[src/rtl/avrspi_pkg.sv]
// Shared definitions for the AVR<->FPGA register-link SPI master: FSM state encodings,
// link register numbers and parameter floors.
package avrspi_pkg;

   localparam int unsigned HALF_DIV_MIN = 2;
   localparam int unsigned HALF_DIV_MAX = 255;
   localparam int unsigned CS_SETUP_MIN = 4;
   localparam int unsigned CS_GAP_MIN   = 3;

   typedef logic [2:0] avrspi_state_t;

   localparam avrspi_state_t StIdle  = 3'd0;
   localparam avrspi_state_t StAddr  = 3'd1;
   localparam avrspi_state_t StSetup = 3'd2;
   localparam avrspi_state_t StData  = 3'd3;
   localparam avrspi_state_t StGap   = 3'd4;

   localparam logic [7:0] SD_CS0        = 8'h57;
   localparam logic [7:0] SD_CS1        = 8'h5F;
   localparam logic [7:0] FLASH_LOADDR  = 8'hF0;
   localparam logic [7:0] FLASH_MIDADDR = 8'hF1;
   localparam logic [7:0] FLASH_HIADDR  = 8'hF2;
   localparam logic [7:0] FLASH_DATA    = 8'hF3;
   localparam logic [7:0] FLASH_CTRL    = 8'hF4;
   localparam logic [7:0] SCR_LOADDR    = 8'h40;
   localparam logic [7:0] SCR_HIADDR    = 8'h41;
   localparam logic [7:0] SCR_CHAR      = 8'h44;
   localparam logic [7:0] SCR_MODE      = 8'h4E;

   // Down-counters count N cycles by loading N-1 and stopping at zero.
   function automatic logic [7:0] reload_value(input int unsigned cycles);
      return 8'(cycles - 1);
   endfunction

endpackage

[src/rtl/avrspi_halfbit_tick.sv]
// Half-bit timebase: an 8-bit loadable down-counter that ticks once every HALF_DIV cycles
// while enabled.
module avrspi_halfbit_tick
   import avrspi_pkg::*;
#(
   parameter int unsigned HALF_DIV = 4
) (
   input  logic i_fclk,
   input  logic i_rst_n,
   input  logic i_en,
   input  logic i_load,
   output logic o_tick
);

   localparam logic [7:0] Reload = reload_value(HALF_DIV);

   logic [7:0] r_cnt;

   always_ff @(posedge i_fclk or negedge i_rst_n) begin
      if (!i_rst_n) begin
         r_cnt <= Reload;
      end else if (i_load) begin
         r_cnt <= Reload;
      end else if (i_en) begin
         r_cnt <= (r_cnt == 8'd0) ? Reload : r_cnt - 8'd1;
      end
   end

   assign o_tick = i_en && (r_cnt == 8'd0);

endmodule

[src/rtl/avrspi_master.sv]
// SPI master for the AVR<->FPGA register link: address byte with CS high, data byte with CS low.
// Define AVRSPI_ADDR_SKIP_EN to skip the address phase when the register number repeats.
module avrspi_master
   import avrspi_pkg::*;
#(
   parameter int unsigned HALF_DIV = 4,
   parameter int unsigned CS_SETUP = 4,
   parameter int unsigned CS_GAP   = 4
) (
   input  logic       fclk,
   input  logic       rst_n,
   input  logic       cmd_valid,
   output logic       cmd_ready,
   input  logic [7:0] cmd_addr,
   input  logic [7:0] cmd_data,
   output logic       rsp_valid,
   output logic [7:0] rsp_data,
   output logic       busy,
   output logic       spics_n,
   output logic       spick,
   output logic       spido,
   input  logic       spidi
);

   localparam logic [7:0] SetupLoad = reload_value(CS_SETUP);
   localparam logic [7:0] GapLoad   = reload_value(CS_GAP);

   avrspi_state_t r_state;
   logic [7:0]    r_addr_sh;
   logic [7:0]    r_data_sh;
   logic [7:0]    r_miso_sh;
   logic [7:0]    r_wait_cnt;
   logic [2:0]    r_bit_cnt;
   logic          r_spics_n;
   logic          r_spick;
   logic          r_spido;
   logic          r_rsp_valid;
   logic [7:0]    r_rsp_data;

   logic w_tick_en;
   logic w_tick;
   logic w_skip_addr;

   assign w_tick_en = (r_state == StAddr) || (r_state == StData);

   avrspi_halfbit_tick #(
      .HALF_DIV (HALF_DIV)
   ) u_tick (
      .i_fclk  (fclk),
      .i_rst_n (rst_n),
      .i_en    (w_tick_en),
      .i_load  (!w_tick_en),
      .o_tick  (w_tick)
   );

`ifdef AVRSPI_ADDR_SKIP_EN
   logic [7:0] r_last_addr;
   logic       r_last_vld;

   always_ff @(posedge fclk or negedge rst_n) begin
      if (!rst_n) begin
         r_last_addr <= 8'h00;
         r_last_vld  <= 1'b0;
      end else if ((r_state == StIdle) && cmd_valid) begin
         r_last_addr <= cmd_addr;
         r_last_vld  <= 1'b1;
      end
   end

   // The responder keeps its register number while no SCK edge occurs with CS high.
   assign w_skip_addr = r_last_vld && (r_last_addr == cmd_addr);
`else
   assign w_skip_addr = 1'b0;
`endif

   always_ff @(posedge fclk or negedge rst_n) begin
      if (!rst_n) begin
         r_state     <= StIdle;
         r_addr_sh   <= 8'h00;
         r_data_sh   <= 8'h00;
         r_miso_sh   <= 8'h00;
         r_wait_cnt  <= 8'h00;
         r_bit_cnt   <= 3'd0;
         r_spics_n   <= 1'b1;
         r_spick     <= 1'b0;
         r_spido     <= 1'b0;
         r_rsp_valid <= 1'b0;
         r_rsp_data  <= 8'h00;
      end else begin
         r_rsp_valid <= 1'b0;
         case (r_state)
            StIdle: begin
               if (cmd_valid) begin
                  r_addr_sh <= cmd_addr;
                  r_data_sh <= cmd_data;
                  r_bit_cnt <= 3'd0;
                  r_spick   <= 1'b0;
                  if (w_skip_addr) begin
                     r_state    <= StSetup;
                     r_spics_n  <= 1'b0;
                     r_wait_cnt <= SetupLoad;
                  end else begin
                     r_state <= StAddr;
                     r_spido <= cmd_addr[7];
                  end
               end
            end
            StAddr: begin
               if (w_tick) begin
                  if (!r_spick) begin
                     r_spick <= 1'b1;
                  end else begin
                     r_spick   <= 1'b0;
                     r_bit_cnt <= r_bit_cnt + 3'd1;
                     if (r_bit_cnt == 3'd7) begin
                        r_state    <= StSetup;
                        r_spics_n  <= 1'b0;
                        r_wait_cnt <= SetupLoad;
                     end else begin
                        r_spido   <= r_addr_sh[6];
                        r_addr_sh <= {r_addr_sh[6:0], 1'b0};
                     end
                  end
               end
            end
            StSetup: begin
               if (r_wait_cnt == 8'd0) begin
                  r_state <= StData;
                  r_spido <= r_data_sh[7];
               end else begin
                  r_wait_cnt <= r_wait_cnt - 8'd1;
               end
            end
            StData: begin
               if (w_tick) begin
                  if (!r_spick) begin
                     r_spick   <= 1'b1;
                     r_miso_sh <= {r_miso_sh[6:0], spidi};
                  end else begin
                     r_spick   <= 1'b0;
                     r_bit_cnt <= r_bit_cnt + 3'd1;
                     if (r_bit_cnt == 3'd7) begin
                        r_state     <= StGap;
                        r_spics_n   <= 1'b1;
                        r_rsp_valid <= 1'b1;
                        r_rsp_data  <= r_miso_sh;
                        r_wait_cnt  <= GapLoad;
                     end else begin
                        r_spido   <= r_data_sh[6];
                        r_data_sh <= {r_data_sh[6:0], 1'b0};
                     end
                  end
               end
            end
            StGap: begin
               if (r_wait_cnt == 8'd0) begin
                  r_state <= StIdle;
               end else begin
                  r_wait_cnt <= r_wait_cnt - 8'd1;
               end
            end
            default: begin
               r_state   <= StIdle;
               r_spics_n <= 1'b1;
               r_spick   <= 1'b0;
            end
         endcase
      end
   end

   assign cmd_ready = (r_state == StIdle);
   assign busy      = (r_state != StIdle);
   assign spics_n   = r_spics_n;
   assign spick     = r_spick;
   assign spido     = r_spido;
   assign rsp_valid = r_rsp_valid;
   assign rsp_data  = r_rsp_data;

endmodule
[config.mk]
export PLATFORM = ihp-sg13g2
export DESIGN_NAME = avrspi_master
export DESIGN_NICKNAME = d
export VERILOG_FILES = /design/src/rtl/avrspi_pkg.sv /design/src/rtl/avrspi_halfbit_tick.sv /design/src/rtl/avrspi_master.sv
export SDC_FILE = /design/constraint.sdc
export NUM_CORES = 1
export LEC_CHECK = 0
export BUFFER_PORTS_ARGS = -buffer_cell sg13g2_buf_1
export CAP_MARGIN = 10
export CORE_MARGIN = 24
export CORE_UTILIZATION = 55
export CTS_CLUSTER_SIZE = 8
export DETAILED_ROUTE_END_ITERATION = 10
export GPL_TIMING_DRIVEN = 0
export PLACE_DENSITY = 0.88
export SLEW_MARGIN = 40
export SYNTH_ARGS = -nofsm -noshare
export SYNTH_HDL_FRONTEND = slang
export SYNTH_SLANG_ARGS = --single-unit
[constraint.sdc]
create_clock -name fclk -period 1.8 [get_ports fclk]
set_clock_uncertainty 0.15 [all_clocks]
set_input_delay 0.36 -clock fclk [delete_from_list [all_inputs] [get_ports fclk]]
set_output_delay 0.36 -clock fclk [all_outputs]
set_load 0.1 [all_outputs]
; Yosys cells after proc, flatten, opt, wreduce, memory -nomap -nowiden
; Cells that the tools add are included.
[totals]
out_inout_bits = 14
word_cells = 117
regBits = 57
input_bits = 20
[op_classes]
addsub = 3
eq_ne = 20
muxes = 55
reduce_logical = 24
bitwise = 3
[op_table]
columns = op, count
row1 = $mux 8, 10
row2 = $mux 3, 12
row3 = $pmux 8 s2, 2
row4 = $mux 7, 4
row5 = $mux 1, 21
row6 = $reduce_and 9->1, 2
row7 = $logic_not 8->1, 2
row8 = $ne 2x2->1 const B, 8
row9 = $sub 8x1->8 const B, 2
row10 = $pmux 3 s5, 1
row11 = $reduce_and 5->1, 3
row12 = $ne 2x1->1 const B, 7
row13 = $pmux 7 s2, 1
row14 = $reduce_and 4->1, 2
row15 = $reduce_bool 2->1, 4
row16 = $reduce_and 7->1, 1
row17 = $eq 3x2->1 const B, 2
row18 = $eq 3x3->1 const B, 2
row19 = $pmux 1 s3, 2
row20 = $pmux 3 s2, 1
row21 = $reduce_and 3->1, 2
row22 = $pmux 1 s4, 1
row23 = $reduce_bool 4->1, 1
row24 = $reduce_or 2->1, 2
row25 = other kinds (8), 10

; Depth between registers and ports, before layout
; Gate-level depths: netlist of run 1.
[depth]
word_depth = 5
ltp_mapped = 7

; By module
; From an unflattened synthesis of run 1, not the netlist that was laid out.
[hier_totals]
hier_cells = 261
hier_area_um2 = 5180.0
[modules_own_cells]
columns = module, n_inst, area_each_um2, cells_per_inst, seq_area_each_um2
row1 = avrspi_master, 1, 4417.9, 216, 2400.5
row2 = avrspi_halfbit_tick, 1, 762.0, 45, 391.9

; Worst setup path before layout of run 1
; No wires, ideal clock.
[synth_path]
kind = register to output
from = register r_state[0]
to = output busy
stages_incl_launch_ff = 4
t_arrival_ns = 2.248
t_required_ns = 1.290
n_path_buf = 1
path_slack_ns = -0.958
cell_sequence = dfrbpq_1 buf_1 nor3_1 inv_1
[synth_between]
elab_chain_len = 1
[synth_rtl]
columns = element, line_no
row1 = from (decl), avrspi_master.sv:28  ; avrspi_state_t r_state;
row2 = from (signal assigned), avrspi_master.sv:78  ; r_state <= StIdle;
row3 = from (signal assigned), avrspi_master.sv:99  ; r_state <= StSetup;
row4 = from (signal assigned), avrspi_master.sv:103  ; r_state <= StAddr;
row5 = $reduce_bool 3->1, avrspi_master.sv:172  ; assign busy = (r_state != StIdle);
row6 = to (decl), avrspi_master.sv:18  ; output logic busy,
; No other way between the ends.

; Worst setup path after layout of run 1
[layout_path]
from = register r_state[0]
to = output cmd_ready
[layout_between]
elab_chain_len = 1
[layout_rtl]
columns = element, line_no
row1 = $logic_not 3->1, avrspi_master.sv:171  ; assign cmd_ready = (r_state == StIdle);
row2 = to (decl), avrspi_master.sv:13  ; output logic cmd_ready,
; No other way between the ends.

==> results of run 1 <==
==> final cells by class <==
type,instances,share of cell area (%)
Sequential cell,57,47.8
Inverter,19,1.86
Multi-Input combinational cell,186,35.4
Clock buffer,17,6.70
Clock inverter,7,0.652
Buffer,9,1.40
Timing Repair Buffer,50,6.27
==> path summary, 6_finish.rpt <==
kind	start	endpoint	slack, ns	depth (start not counted)
worst max-delay path	r_state[0]	cmd_ready	0.10	3
worst min-delay path	cmd_data[0]	r_data_sh[0]	0.05	3
worst max register to register	r_state[0]	r_data_sh[2]	0.13	9
worst min register to register	r_wait_cnt[7]	r_wait_cnt[7]	0.13	1
max in group asynchronous	rst_n	r_addr_sh[0]	0.72	4
min in group asynchronous	rst_n	rsp_data[2]	0.41	3
==> cell families after synthesis <==
family	count (synthesis)	share of synthesized area, %
and+or+nand+nor	100	18.4
AOI/OAI and AO/OA	53	10.6
muxes	30	10.8
xor gates and xnor gates	3	0.867
DFF	57	55.6
buffers and inverters	28	3.68
==> layout by cell type (no fill, tap or decap) <==
cell / n
nor4_1: 1
a21oi_1: 10
buf_8: 16
or2_1: 3
a21o_1: 9
inv_4: 1
nor3_1: 7
nor4_2: 4
nor2_1: 17
buf_4: 2
nor2b_1: 8
dfrbpq_1: 57
o21ai_1: 29
a21oi_2: 2
and3_1: 5
inv_1: 25
buf_1: 51
nor3_2: 2
a221oi_1: 1
xnor2_1: 2
or4_1: 1
a22oi_1: 2
and2_1: 2
nor2b_2: 1
nand3b_1: 3
nand3_1: 11
nand2b_1: 8
xor2_1: 1
mux2_1: 30
buf_2: 7
nand2_1: 23
nor2_2: 1
nand4_1: 3
==> stage by stage <==
stage | worst slack, ns | std cells
final | 0.105 | 345
after global routing | 0.0164 | 345
after CTS | 0.0385 | 345
after detailed placement | 0.0829 | 321
after global placement | -0.279 | 304
after floorplan | 0.0163 | 271
==> synth_stat cells <==
cell type and n:
dfrbpq_1 57, mux2_1 30, o21ai_1 29, nand2_1 23, inv_1 19, nor2_1 17, nand3_1 11, a21oi_1 10
a21o_1 9, nor2b_1 9, nand2b_1 8, nor3_1 8, and3_1 5, buf_2 5, buf_1 3, nand3b_1 3
nand4_1 3, nor4_2 3, or2_1 3, a21oi_2 2, a22oi_1 2, and2_1 2, nor4_1 2, xnor2_1 2
a221oi_1 1, buf_4 1, nor2_2 1, nor3_2 1, or4_1 1, xor2_1 1
==> flip-flops by register name, summed over array words and instances, names as in the netlist <==
signal,flops
r_bit_cnt,3
r_state,3
spics_n,1
r_miso_sh,8
spick,1
rsp_valid,1
u_tick.r_cnt,8
r_addr_sh,7
rsp_data,8
spido,1
r_data_sh,8
r_wait_cnt,8
==> metal layers <==
| metal | part of all wire [%] | vias to the layer above |
|---|---|---|
| Metal1 | - | 1132 |
| Metal2 | 54 | 968 |
| Metal3 | 42 | 64 |
| Metal4 | 4.0 | 0 |
| Metal5 | 0 | - |
==> worst register-to-register path, delay by kind of cell, from the launching register on <==
kind	cells	stage delay, ns
buffers and inverters	4	0.51
and+or+nand+nor	4	0.54
DFF	1	0.21
AOI/OAI and AO/OA	1	0.14
==> repair_timing <==
item	4_1_cts	5_1_grt
gates resized for setup	1	3
setup buffers	0	0
pin swaps	0	0
setup endpoints to repair	1	8
cloned	0	0
==> power groups by stage <==
stage	clock network (W)	logic (W)	registers (W)
final	0.00105	0.00119	0.00232
after detailed placement	0	0.00117	0.00233
after global routing	0.00113	0.00131	0.00235
after global placement	0	0.00110	0.00232
after floorplan	0	0.000850	0.00237
after CTS	0.00107	0.00118	0.00232
==> qor.csv, run 1 <==
stage;metric;value;unit
clock_network;CTS sink cnt;57;
layout;# diodes;0;
floorplanning;Site Rows;24;
detailed_routing;antenna viol nets, final;0;
power_and_ir_drop;NetSw;0.00125;W
power_and_ir_drop;Sequential Power Share;50.8;%
floorplanning;Die X;144;microns
layout;share of layout cells above drive strength 1;10.4;%
timing;max-fanout violation count;1;
timing;Max transition margin;82.7;%
place;gpl congestion;0.470;
synthesis;Syn Area/Cell;18.5;sq um
clock_network;Max Buffers Root-to-Sink;2;
power_and_ir_drop;Int Power;0.00332;W
timing;Final Max Tran Viols;0;
clock_network;Root Buffer Master;buf_4;
worst_setup_path;kind of end point of the critical path;primary output;
power_and_ir_drop;Comb pwr share;26.1;%
detailed_routing;Via Count;2164;
power_and_ir_drop;switching share of total power;27.3;%
timing;hold slack;0.0476;ns
detailed_routing;Vias/cell;6.27;
synthesis;register bit total from synthesis;57;
detailed_routing;routed wire length;8820;microns
grt;global-route wire length before repair;14300;microns
clock_network;Post-CTS Hold Fix Bufs;0;
worst_setup_path;CP required;1.29;ns
synthesis;Distinct cells, synth;30;
grt;largest net degree at the start of global routing;17;
synthesis;Synth area leaders;dfrbpq_1, mux2_1, o21ai_1;
status;status;complete, but fails checks;
status;violated checks;fanout limit;
detailed_routing;Metal4 WL;349;microns
synthesis;Mapped Area;5020;sq um
timing;fin crit share;94.2;%
worst_setup_path;CP Class;flip-flop to primary output;
grt;vias in the first global route;2239;
place;Placed Area;5400;sq um
layout;multi-input logic area;2070;sq um
clock_network;TritonCTS Buffers;17;
floorplanning;I/O pin total;34;
synthesis;Synth Net Count;291;
grt;global route hottest layer;Metal2;
layout;Area growth syn-to-layout;16.4;%
timing;unrepaired setup endpoints after global routing;false;
power_and_ir_drop;Pleak;213;nW
detailed_routing;Initial DRT Pass Iterations;4;
layout;FF+latch area;2790;sq um
clock_network;htree depth;4;
layout;final core occ;67.5;%
floorplanning;die height;144;microns
floorplanning;Core Area;8670;sq um
power_and_ir_drop;Power Density;781;nW/um^2
layout;nets;360;
grt;Metal3 usage;9.68;%
synthesis;post-synth top area share;55.6;%
grt;Metal4 usage;0.160;%
job;max_cap viols;0;
worst_setup_path;Worst Path Arrival;1.19;ns
grt;Global Route Usage Sum;6.35;%
worst_setup_path;critical path's top delay family;buffers and inverters;
synthesis;Syn Inst Count;271;
clock_network;Clock Pin Slew Worst Setup and Hold Paths;0.03;ns
detailed_routing;Iter 0 DRT Violations;110;
timing;Final setup viols;0;
power_and_ir_drop;total power;0.00457;W
timing;max frequency;590;MHz
floorplanning;die area;20600;sq um
worst_setup_path;CP bufs+invs;2;
timing;worst-margin pin slew;0.433;ns
worst_setup_path;Slowest cell on crit path;buf_2;
detailed_routing;WL Metal2;4750;microns
layout;cell area after layout;5850;sq um
synthesis;cell taking the most area after synthesis;dfrbpq_1;
grt;Metal2 usage;16.4;%
synthesis;register area share after synthesis;55.6;%
timing;final setup TNS;0;ns
place;Port Buf Inserts;33;
timing;Final Hold Vio Count;0;
worst_setup_path;max incr delay on CP;0.30;ns
grt;initial antenna violation count;0;
place;DP HPWL;6600;microns
grt;GR Overflow Total;0;
detailed_routing;Post-route DRC;0;
worst_setup_path;Setup crit start kind;flip-flop;
power_and_ir_drop;Clock power frac;23.1;%
synthesis;Yosys warnings;1;
detailed_routing;Metal3 routed WL;3720;microns
power_and_ir_drop;VDD IR max;9380;uV
layout;Fill cells;406;
floorplanning;Initial Util;58.0;%
timing;min Tclk post-route;1.70;ns
clock_network;CTS tree;built;
worst_hold_path;Hold Path Class;primary input to flip-flop;
detailed_routing;post-DR wirelength/cell;25.6;microns
clock_network;worst-skew pair later-pin latency;0.33;ns
worst_setup_path;Cell Chain, Critical Path;buf_1 -> nor3_2 -> buf_2;
floorplanning;Well-Tap Cells;0;
worst_setup_path;maximum fanout along the worst path;6;
Power figures use the tool's default switching activity.
==> inputs of run 2 (changes only) <==
--- a/config.mk
+++ b/config.mk
@@ -13,6 +13,7 @@
 export DETAILED_ROUTE_END_ITERATION = 10
 export GPL_TIMING_DRIVEN = 0
 export PLACE_DENSITY = 0.88
+export SKIP_CTS_REPAIR_TIMING = 1
 export SLEW_MARGIN = 40
 export SYNTH_ARGS = -nofsm -noshare
 export SYNTH_HDL_FRONTEND = slang
==> constraint.sdc (replaced) <==
create_clock -name fclk -period 1.8 [get_ports fclk]
set_clock_uncertainty 0.15 [all_clocks]
set_input_delay 0.36 -clock fclk [delete_from_list [all_inputs] [get_ports fclk]]
set_output_delay 0.36 -clock fclk [all_outputs]
set_load 0.02 [all_outputs]
==> run 2 against run 1 <==
Compared with the run above:
- the flow still finishes with violations (fanout limit)
- maximum frequency decreased by 0.31%
- global-route usage barely moved
- sequential cell count stayed put
- count of clock-buffer cells in the layout is the same
==> qor.csv, run 2 (synthesized netlist as in run 1, its figures left out) <==
stage;metric;value;unit
grt;largest net degree at the start of global routing;17;
worst_setup_path;kind of end point of the critical path;primary output;
timing;Final Max Tran Viols;0;
layout;nets;362;
power_and_ir_drop;total power;0.00443;W
grt;global-route wire length before repair;14000;microns
timing;worst-margin pin slew;0.402;ns
timing;max-fanout violation count;1;
detailed_routing;Vias/cell;6.17;
detailed_routing;Via Count;2142;
clock_network;CTS tree;built;
power_and_ir_drop;Pleak;217;nW
layout;share of layout cells above drive strength 1;9.80;%
timing;final setup TNS;0;ns
worst_setup_path;CP Class;flip-flop to primary output;
detailed_routing;antenna viol nets, final;0;
worst_hold_path;hold endpoint;r_data_sh[0];
timing;max frequency;588;MHz
place;Placed Area;5390;sq um
worst_setup_path;worst r2r path cells;9;
floorplanning;Core Area;8670;sq um
timing;Max transition margin;84.0;%
grt;initial antenna violation count;0;
worst_setup_path;Worst Path Arrival;1.19;ns
clock_network;Clock Pin Slew Worst Setup and Hold Paths;0.03;ns
floorplanning;Die X;144;microns
worst_hold_path;Hold Path Cell Cnt;3;
timing;min Tclk post-route;1.70;ns
floorplanning;die height;144;microns
layout;post-route insts no fill;347;
timing;Final setup viols;0;
worst_setup_path;Reg-to-Reg Start;r_state[0];
worst_hold_path;Hold Path Class;primary input to flip-flop;
place;gpl congestion;0.460;
detailed_routing;Post-route DRC;0;
timing;hold slack;0.0340;ns
place;DP HPWL;6570;microns
layout;Area growth syn-to-layout;16.5;%
grt;GR Overflow Total;0;
worst_setup_path;R2R setup slack;0.1;ns
worst_setup_path;CP required;1.29;ns
layout;# diodes;0;
clock_network;Max Buffers Root-to-Sink;2;
grt;Global Route Usage Sum;6.32;%
place;placed insts;321;
clock_network;htree depth;4;
detailed_routing;Iter 0 DRT Violations;115;
floorplanning;Site Rows;24;
floorplanning;Well-Tap Cells;0;
worst_setup_path;maximum fanout along the worst path;8;
clock_network;CTS sink cnt;57;
layout;cell area after layout;5860;sq um
detailed_routing;post-DR wirelength/cell;25.6;microns
layout;commonest non-fill, non-tap cells in the layout;dfrbpq_1, buf_1, mux2_1;
floorplanning;I/O pin total;34;
worst_setup_path;Setup crit start kind;flip-flop;
status;violated checks;fanout limit;
detailed_routing;Initial DRT Pass Iterations;4;
power_and_ir_drop;VDD IR max;6720;uV
place;Port Buf Inserts;33;
status;status;complete, but fails checks;
clock_network;worst-skew pair later-pin latency;0.33;ns
timing;fin crit share;94.5;%
timing;Final Hold Vio Count;0;
worst_setup_path;RR Endpoint;r_data_sh[6];
layout;most common cell after layout, fill and taps aside;dfrbpq_1;
clock_network;TritonCTS Buffers;17;
detailed_routing;routed wire length;8880;microns
floorplanning;die area;20600;sq um
floorplanning;Initial Util;58.0;%
job;max_cap viols;0;
power_and_ir_drop;Power Density;757;nW/um^2
grt;vias in the first global route;2207;
worst_hold_path;Hold Crit Start;cmd_data[0];
clock_network;Root Buffer Master;buf_4;
==> run 2: metal layers <==
layer / vias up / routed length, microns / GRT usage, %
Metal1: 1131 / - / -
Metal2: 951 / 4830 / 16.3
Metal3: 60 / 3700 / 9.52
Metal4: 0 / 348 / 0.275
Metal5: - / 0 / 0
==> run 2: area by class of cell <==
cell class | instances | area (sq um)
fillers | 392 | 2810
flip-flops and latches | 57 | 2790
multi-input cells | 186 | 2070
clock buffers | 17 | 392
repair buffers | 52 | 379
inverters | 19 | 103
plain buffers | 9 | 81.6
clock inverters | 7 | 38.1
==> run 2: worst max path at each step <==
stage                         endpoint  slack [ns]  depth (start not counted)  startpoint
after detailed placement  r_data_sh[1]        0.05                          9  r_state[0]
after global routing              busy       -0.02                          5  r_state[0]
after CTS                         busy       -0.09                          5  r_state[0]
final                             busy         0.1                          5  r_state[0]
after global placement     rsp_data[3]       -0.27                          1       rst_n
after floorplan                   busy        0.36                          3  r_state[0]
==> run 2: worst max-delay path, stage by stage (launching register included) <==
cell	delay, ns
dfrbpq_1	0.20
buf_1	0.10
buf_1	0.16
nor3_2	0.21
inv_1	0.07
buf_1	0.12
==> run 2: report_power, final <==
part	total, W	internal (W)	switching (W)
Combinational	0.00106	0.000479	0.000579
Sequential	0.00232	0.00216	0.000156
Clock	0.00105	0.000680	0.000373
==> run 2: stage by stage <==
stage	setup WS, ns	util [%]
after global routing	-0.0239	67.6
after global placement	-0.273	60.7
after CTS	-0.0919	67.1
final	0.0994	67.6
after floorplan	0.359	-
after detailed placement	0.0506	62.2
